$ cat src/rtl/nco_modulator.sv
// rtl/nco_modulator.sv - symbol-driven NCO producing sine-ROM addresses for ASK/FSK/BPSK
module nco_modulator #(
    parameter int SYM_LEN = 64,
    parameter int PHASE_W = 16
) (
    input  logic               clk,
    input  logic               rst,
    input  logic [1:0]         mode,
    input  logic [PHASE_W-1:0] fcw0,
    input  logic [PHASE_W-1:0] fcw1,
    input  logic               sym_valid,
    input  logic               sym_bit,
    output logic               sym_ready,
    output logic [5:0]         addr,
    output logic               addr_valid,
    output logic               amp_en,
    output logic               busy
);

    localparam int CNT_W = 16;
    localparam logic [CNT_W-1:0] CNT_LAST = CNT_W'(SYM_LEN - 1);

    localparam logic [0:0] S_IDLE = 1'b0;
    localparam logic [0:0] S_RUN  = 1'b1;

    localparam logic [1:0] MODE_ASK  = 2'b00;
    localparam logic [1:0] MODE_FSK  = 2'b01;
    localparam logic [1:0] MODE_BPSK = 2'b10;

    logic [0:0]         state;
    logic [PHASE_W-1:0] acc;
    logic [CNT_W-1:0]   cnt;
    logic               bit_l;
    logic [1:0]         mode_l;
    logic [PHASE_W-1:0] fcw0_l;
    logic [PHASE_W-1:0] fcw1_l;

    logic               at_last;
    logic               take;
    logic [PHASE_W-1:0] fcw_sel;
    logic [PHASE_W-1:0] acc_next;
    logic [5:0]         off;
    logic [5:0]         addr_next;
    logic               amp_next;

    always_comb begin
        at_last   = (cnt == CNT_LAST);
        sym_ready = !rst && ((state == S_IDLE) || at_last);
        take      = sym_valid && sym_ready;
        fcw_sel   = (mode_l == MODE_FSK && bit_l) ? fcw1_l : fcw0_l;
        acc_next  = acc + fcw_sel;
        // BPSK phase flip lives only in the address offset so acc stays continuous
        off       = (mode_l == MODE_BPSK && bit_l) ? 6'd32 : 6'd0;
        addr_next = acc_next[PHASE_W-1 -: 6] + off;
        amp_next  = (mode_l == MODE_FSK || mode_l == MODE_BPSK) ? 1'b1 : bit_l;
    end

    always_ff @(posedge clk) begin
        if (rst) begin
            state      <= S_IDLE;
            acc        <= '0;
            cnt        <= '0;
            addr       <= '0;
            addr_valid <= 1'b0;
            amp_en     <= 1'b0;
            busy       <= 1'b0;
            bit_l      <= 1'b0;
            mode_l     <= MODE_ASK;
            fcw0_l     <= '0;
            fcw1_l     <= '0;
        end else begin
            if (state == S_RUN) begin
                acc        <= acc_next;
                addr       <= addr_next;
                amp_en     <= amp_next;
                addr_valid <= 1'b1;
                cnt        <= cnt + 1'b1;
            end else begin
                addr_valid <= 1'b0;
            end

            // A handshake on the last sample edge chains the next symbol with no gap
            if (take) begin
                bit_l  <= sym_bit;
                mode_l <= mode;
                fcw0_l <= fcw0;
                fcw1_l <= fcw1;
                cnt    <= '0;
                state  <= S_RUN;
                busy   <= 1'b1;
            end else if (state == S_RUN && at_last) begin
                cnt   <= '0;
                state <= S_IDLE;
                busy  <= 1'b0;
            end
        end
    end

endmodule

$ cat config.mk
export PLATFORM = ihp-sg13g2
export DESIGN_NAME = nco_modulator
export DESIGN_NICKNAME = d
export VERILOG_FILES = /design/src/rtl/nco_modulator.sv
export SDC_FILE = /design/constraint.sdc
export NUM_CORES = 1
export LEC_CHECK = 0
export BUFFER_PORTS_ARGS = -buffer_cell sg13g2_buf_2
export CAP_MARGIN = 15
export CORE_MARGIN = 22
export CORE_UTILIZATION = 25
export DETAILED_ROUTE_END_ITERATION = 8
export PLACE_DENSITY = 0.45
export SYNTH_ARGS = -nofsm -noshare
export SYNTH_HDL_FRONTEND = slang
export SYNTH_SLANG_ARGS = --single-unit
$ cat constraint.sdc
create_clock -name clk -period 2.3 [get_ports clk]
set_clock_uncertainty 0.2 [all_clocks]
set_input_delay 0.46 -clock clk [delete_from_list [all_inputs] [get_ports clk]]
set_output_delay 0.46 -clock clk [all_outputs]
set_load 0.05 [all_outputs]
==> results.json, run 1 <==
{
  "cts_buffers": 17,
  "io_pins": 48,
  "taps": 0,
  "crit_fanout": 6,
  "setup_viol": 0,
  "dpl.hpwl_um": 11300,
  "switching_share_pct": 17.0,
  "place.gp.congestion": 0.485,
  "combPwrFrac_pct": 7.5,
  "period_needed_ps": 2290,
  "cts_root_buf": "buf_8",
  "slew_violations": 0,
  "p_seq_share_pct": 50.3,
  "pwr-share-clk_pct": 42.2,
  "final_nets": 647,
  "clk_pin_slew_ps": 30,
  "diodes": 0,
  "hold_ws_ps": 112,
  "antenna_found_initial": 0,
  "cap_violations": 0,
  "hold_depth": 2,
  "setup_slack_ps": 9.92,
  "fin_tns_setup_ps": 0,
  "final_cell_area_um2": 9470,
  "fp-row-count": 45,
  "detail-route-antenna-nets": 0,
  "peakVddDrop_v": 0.00460,
  "p_per_area_nw_per_um2": 372,
  "numClockSinks": 71,
  "power.total_w": 0.00353,
  "end_kind": "flop",
  "timing_worst_setup_path_type": "reg2reg",
  "syn_inst": 446,
  "syn_area_um2": 7500,
  "hold_viol_final": 0,
  "dieHeight_um": 217,
  "hold_path_class": "reg2reg",
  "start_util_pct": 25.5,
  "cts_tree": "built",
  "synth.avg_cell_area_um2": 16.8,
  "max_slew_margin_pct": 87.2,
  "drcViolationCount": 0,
  "yosysTopAreaCell": "dfrbpq_1",
  "io_buffers": 47,
  "nFillCells": 1976,
  "vias_per_cell": 5.31,
  "violations": "fanout limit",
  "areaGrowthSynthToFinish_pct": 26.4,
  "grt_max_degree": 17,
  "power.leakage_nw": 1280,
  "synth_compound_area_share_pct": 6.29,
  "gr-total-overflow": 0,
  "ys_types": 31,
  "synth.area.top_cells": "dfrbpq_1, mux2_1, nor2_1",
  "tightestPinTransition_ps": 320,
  "yosys.area_share.simple_pct": 21.7,
  "grt_pass1_wl_um": 21600,
  "finalWirelength_um": 14100,
  "num_vias": 3272,
  "fmax_mhz": 437,
  "rsz0062_at_grt": "true",
  "cts_max_level": 4,
  "synth_xor_area_share_pct": 7.16,
  "synth_comb_area_leader": "simple AND/OR/NAND/NOR gates",
  "drt_iter0_markers": 84,
  "pre_cts_slack_ps": -45.2,
  "track_usage_pct": 4.10,
  "wl_metal4_um": 322,
  "clk_latency_ps": 300,
  "avgRoutedWirePerCell_um": 22.9,
  "internal_power_w": 0.00293,
  "yosys_warnings": 1,
  "drive_above_1_share_pct": 13.1,
  "synth_top_area_share_pct": 46.4,
  "metal2_length_um": 7650,
  "dieArea_um2": 47200,
  "die_w_um": 217,
  "netSwitchingPower_w": 0.000600,
  "ff2ff_path_depth": 17,
  "crit_arrival_ps": 2270,
  "fin_crit_sh_pct": 99.6,
  "design.core.area_um2": 29400,
  "startpoint_type": "flop",
  "drv_fanout": 1,
  "synthMuxAreaShare_pct": 14.3,
  "required_ps": 2280,
  "synth_seq_cells": 71,
  "grt_pass1_vias": 3340,
  "drt_first_pass_iters": 4,
  "metal3_length_um": 6170,
  "mostFrequentLayoutCells": "dfrbpq_1, tiehi, nor2_1",
  "cts_buffer_depth": 2,
  "status": "finished with violations",
  "dpl_cell_area_um2": 8560,
  "seq_area_frac_synth_pct": 46.4
}
-- metrics by stage --
stage | std cells | utilization (%)
finish | 616 | 32.2
global route | 616 | 32.2
CTS | 605 | 31.9
detailed placement | 579 | 29.1
global placement | 579 | 29.1
floorplan | 516 | -
-- worst paths after layout --
path	slack (ps)	from	end
worst max-delay path	10	mode_l[1]$_SDFFE_PP0P_	addr[1]$_SDFFE_PP0P_
worst min-delay path	110	cnt[0]$_SDFFE_PP0P_	cnt[0]$_SDFFE_PP0P_
worst max register to register	10	mode_l[1]$_SDFFE_PP0P_	addr[1]$_SDFFE_PP0P_
worst min register to register	110	cnt[0]$_SDFFE_PP0P_	cnt[0]$_SDFFE_PP0P_
-- synth_stat cells --
cell / count
nor4_1: 5
dfrbpq_1: 71
o21ai_1: 17
mux2_1: 59
nor3_1: 5
inv_1: 16
nor2_1: 64
nand3b_1: 7
a22oi_1: 4
nor3_2: 1
nand2_1: 29
and3_1: 1
buf_2: 3
a21o_1: 4
nand2b_1: 3
xnor2_1: 20
buf_4: 1
tiehi: 1
a21oi_2: 2
and4_1: 1
nand3_1: 13
or3_1: 6
and2_1: 9
nor4_2: 1
buf_1: 24
nand4_1: 4
nor2b_1: 36
xor2_1: 17
a21oi_1: 15
a221oi_1: 4
or2_1: 3
-- routing by layer --
layer / track usage [%] / up-vias / share of wire [%]
Metal1: - / 1811 / -
Metal2: 10.2 / 1418 / 54
Metal3: 6.61 / 43 / 44
Metal4: 0 / 0 / 2.3
Metal5: 0 / - / 0
-- registers in the layout, summed over array words and instances (netlist names) --
| name | cells |
|---|---|
| addr_valid | 1 |
| addr | 6 |
| fcw0_l | 16 |
| mode_l | 2 |
| state | 1 |
| acc | 11 |
| fcw1_l | 16 |
| cnt | 16 |
| bit_l | 1 |
| amp_en | 1 |
-- power groups by stage --
stage	Combinational (W)	Clock, W	Sequential [W]
5_1_grt	0.000294	0.00158	0.00178
3_5_place_dp	0.000260	0	0.00179
6_report	0.000264	0.00149	0.00177
2_1_floorplan	0.000180	0	0.00178
3_3_place_gp	0.000258	0	0.00179
4_1_cts	0.000261	0.00153	0.00178
-- logic make-up after synthesis --
logic type,Yosys count
simple gates,188
flops,71
mux,59
compound gates,46
buf+inv,44
xor+xnor,37
other cells,1
-- area by class of cell --
cell class,instances,area (µm²),area share [%]
multi-input combinational,330,3740,39.4
sequential,71,3480,36.7
timing repair buffer,102,858,9.06
clock buffer,17,749,7.91
tie,71,515,5.44
inverter,16,87.1,0.919
clock inverter,9,49.0,0.517
-- timing repair --
item                       in CTS  in global routing
hold buffers                    0                  0
setup buffers                   0                 11
setup endpoints to repair       4                  7
pin swaps                       3                 16
resized for setup               2                  5
gates cloned                    0                  0
-- worst max-delay path: stages, from the launching register on --
cell and delay, ps:
dfrbpq_1 170, nand3b_1 170, buf_4 140, mux2_1 150
a221oi_1 120, nand2b_1 130, a221oi_1 150, o21ai_1 100
buf_2 110, buf_1 70, buf_1 80, buf_1 60
buf_1 70, buf_1 70, a22oi_1 80, nand3_1 120
xor2_1 120, nor2_1 50
No activity file was read; power rests on OpenSTA's default activity.
==> run 2: changes to the inputs <==
--- a/config.mk
+++ b/config.mk
@@ -8,9 +8,9 @@
 export BUFFER_PORTS_ARGS = -buffer_cell sg13g2_buf_2
 export CAP_MARGIN = 15
 export CORE_MARGIN = 22
-export CORE_UTILIZATION = 25
+export CORE_UTILIZATION = 30
 export DETAILED_ROUTE_END_ITERATION = 8
-export PLACE_DENSITY = 0.45
+export PLACE_DENSITY = 0.51
 export SYNTH_ARGS = -nofsm -noshare
 export SYNTH_HDL_FRONTEND = slang
 export SYNTH_SLANG_ARGS = --single-unit
==> run 2 against run 1 <==
  * The run ends with fanout limit, setup timing unresolved
  * Largest power group unchanged
  * Final cell count up 0.81%
  * Total power about the same
  * Critical path type unchanged
  * Fmax down 2.4%
==> results.json, run 2 (same netlist as run 1, synthesis figures left out) <==
{
  "status": "finished with violations",
  "violations": "fanout limit, setup timing",
  "crit_fanout": 8,
  "cts_root_buf": "buf_8",
  "period_needed_ps": 2350,
  "setup_slack_ps": -46.3,
  "timing.rr.end": "addr[4]$_SDFFE_PP0P_",
  "grt_pass1_vias": 3495,
  "diodes": 0,
  "io_buffers": 47,
  "place.gp.congestion": 0.493,
  "post-route-util_pct": 39.1,
  "rsz0062_at_grt": "true",
  "detail-route-antenna-nets": 0,
  "avgRoutedWirePerCell_um": 22.5,
  "die_w_um": 202,
  "end_kind": "flop",
  "drt_first_pass_iters": 4,
  "cts_buffers": 17,
  "mostFrequentLayoutCells": "dfrbpq_1, tiehi, nor2_1",
  "crit_arrival_ps": 2330,
  "taps": 0,
  "p_seq_share_pct": 50.3,
  "cts_tree": "built",
  "startpoint_type": "flop",
  "slew_violations": 0,
  "internal_power_w": 0.00293,
  "switching_share_pct": 17.0,
  "cts_hold_buf": 0,
  "reg_top3": "cnt x16, fcw0_l x16, fcw1_l x16",
  "peakVddDrop_v": 0.00449,
  "hold_ws_ps": 114,
  "rrSetupSlack_ps": -50,
  "dpl.hpwl_um": 11000,
  "areaGrowthSynthToFinish_pct": 27.5,
  "dieHeight_um": 202,
  "hold_depth": 2,
  "pwr-share-clk_pct": 42.2,
  "final_nets": 652,
  "drv_fanout": 1,
  "final_cell_area_um2": 9560,
  "num_vias": 3341,
  "min_from": "amp_en$_SDFFE_PP0P_",
  "io_pins": 48,
  "clk_latency_ps": 300,
  "start_util_pct": 30.6,
  "timing_worst_setup_path_type": "reg2reg",
  "worstReg2RegStart": "mode_l[1]$_SDFFE_PP0P_",
  "cap_violations": 0,
  "pre_cts_slack_ps": -64.1,
  "dieArea_um2": 40800,
  "fin_tns_setup_ps": -86.0,
  "fp-row-count": 41,
  "fin_crit_sh_pct": 102,
  "ff2ff_path_depth": 15,
  "tightestPinTransition_ps": 303,
  "grt_pass1_wl_um": 22100,
  "max_slew_margin_pct": 87.9,
  "clk_pin_slew_ps": 30,
  "p_per_area_nw_per_um2": 369,
  "combPwrFrac_pct": 7.5,
  "hold_end": "amp_en$_SDFFE_PP0P_",
  "gr-total-overflow": 0,
  "fmax_mhz": 426,
  "finalWirelength_um": 14000,
  "wl_metal4_um": 270,
  "cts_max_level": 4,
  "hold_path_class": "reg2reg",
  "grt_max_degree": 17,
  "design.core.area_um2": 24500,
  "dpl_cell_area_um2": 8570,
  "vias_per_cell": 5.38,
  "drive_above_1_share_pct": 14.0,
  "track_usage_pct": 4.74,
  "setup_viol": 2,
  "required_ps": 2280,
  "power.leakage_nw": 979,
  "cts_buffer_depth": 2,
  "metal2_length_um": 7390,
  "antenna_found_initial": 0,
  "hold_viol_final": 0,
  "drcViolationCount": 0,
  "numClockSinks": 71,
  "drt_iter0_markers": 144,
  "netSwitchingPower_w": 0.000600,
  "metal3_length_um": 6320
}
==> run 2: power by group through the flow <==
| stage | clock (W) | sequential (W) | combinational [W] |
|---|---|---|---|
| floorplan | 0 | 0.00178 | 0.000180 |
| global placement | 0 | 0.00179 | 0.000254 |
| detailed placement | 0 | 0.00179 | 0.000258 |
| CTS | 0.00152 | 0.00178 | 0.000260 |
| global route | 0.00157 | 0.00178 | 0.000293 |
| finish | 0.00149 | 0.00177 | 0.000263 |
==> run 2: worst max path at each step <==
| stage | startpoint | end | slack, ps |
|---|---|---|---|
| CTS | bit_l$_SDFFE_PP0P_ | addr[2]$_SDFFE_PP0P_ | 2 |
| finish | mode_l[1]$_SDFFE_PP0P_ | addr[4]$_SDFFE_PP0P_ | -50 |
| floorplan | mode_l[1]$_SDFFE_PP0P_ | addr[5]$_SDFFE_PP0P_ | 140 |
| global placement | mode_l[1]$_SDFFE_PP0P_ | addr[4]$_SDFFE_PP0P_ | 20 |
| detailed placement | mode_l[1]$_SDFFE_PP0P_ | addr[4]$_SDFFE_PP0P_ | -60 |
| global route | bit_l$_SDFFE_PP0P_ | addr[4]$_SDFFE_PP0P_ | -150 |
==> run 2: what timing repair did <==
| action | 4_1_cts | 5_1_grt |
|---|---|---|
| setup buffers | 5 | 11 |
| gates resized for setup | 3 | 10 |
| setup endpoints to repair | 5 | 7 |
| gates cloned | 0 | 0 |
| pin swaps | 6 | 17 |
==> run 2: per-layer routing <==
layer	GRT usage, %	vias up	part of all wire, %
Metal5	0	-	0
Metal1	-	1824	-
Metal3	8.04	44	45
Metal4	0	0	1.9
Metal2	11.2	1473	53
==> run 2: worst max-delay path, cell delays in order (launching register included) <==
cell      delay, ps
dfrbpq_1        170
nand3b_1         70
buf_4           100
buf_8            80
mux2_1          170
a221oi_1        260
nand3b_1        140
a22oi_1         110
nor4_2          180
a221oi_1        140
buf_2           120
nor3_2          120
buf_1           110
or3_1            90
nand3_1         100
a21oi_2          80
==> run 2: cell type report <==
| class | count | area, µm² |
|---|---|---|
| multi-input combinational | 330 | 3750 |
| tie | 71 | 515 |
| fill | 1548 | 14900 |
| sequential | 71 | 3480 |
| timing repair buffer | 107 | 925 |
| clock inverter | 9 | 49.0 |
| inverter | 16 | 87.1 |
| clock buffer | 17 | 749 |
==> run 2: metrics by stage <==
| step | std cells | power, W |
|---|---|---|
| 2_1_floorplan | 516 | 0.00196 |
| 3_3_place_gp | 579 | 0.00204 |
| 3_5_place_dp | 579 | 0.00205 |
| 4_1_cts | 610 | 0.00356 |
| 5_1_grt | 621 | 0.00365 |
| 6_report | 621 | 0.00353 |
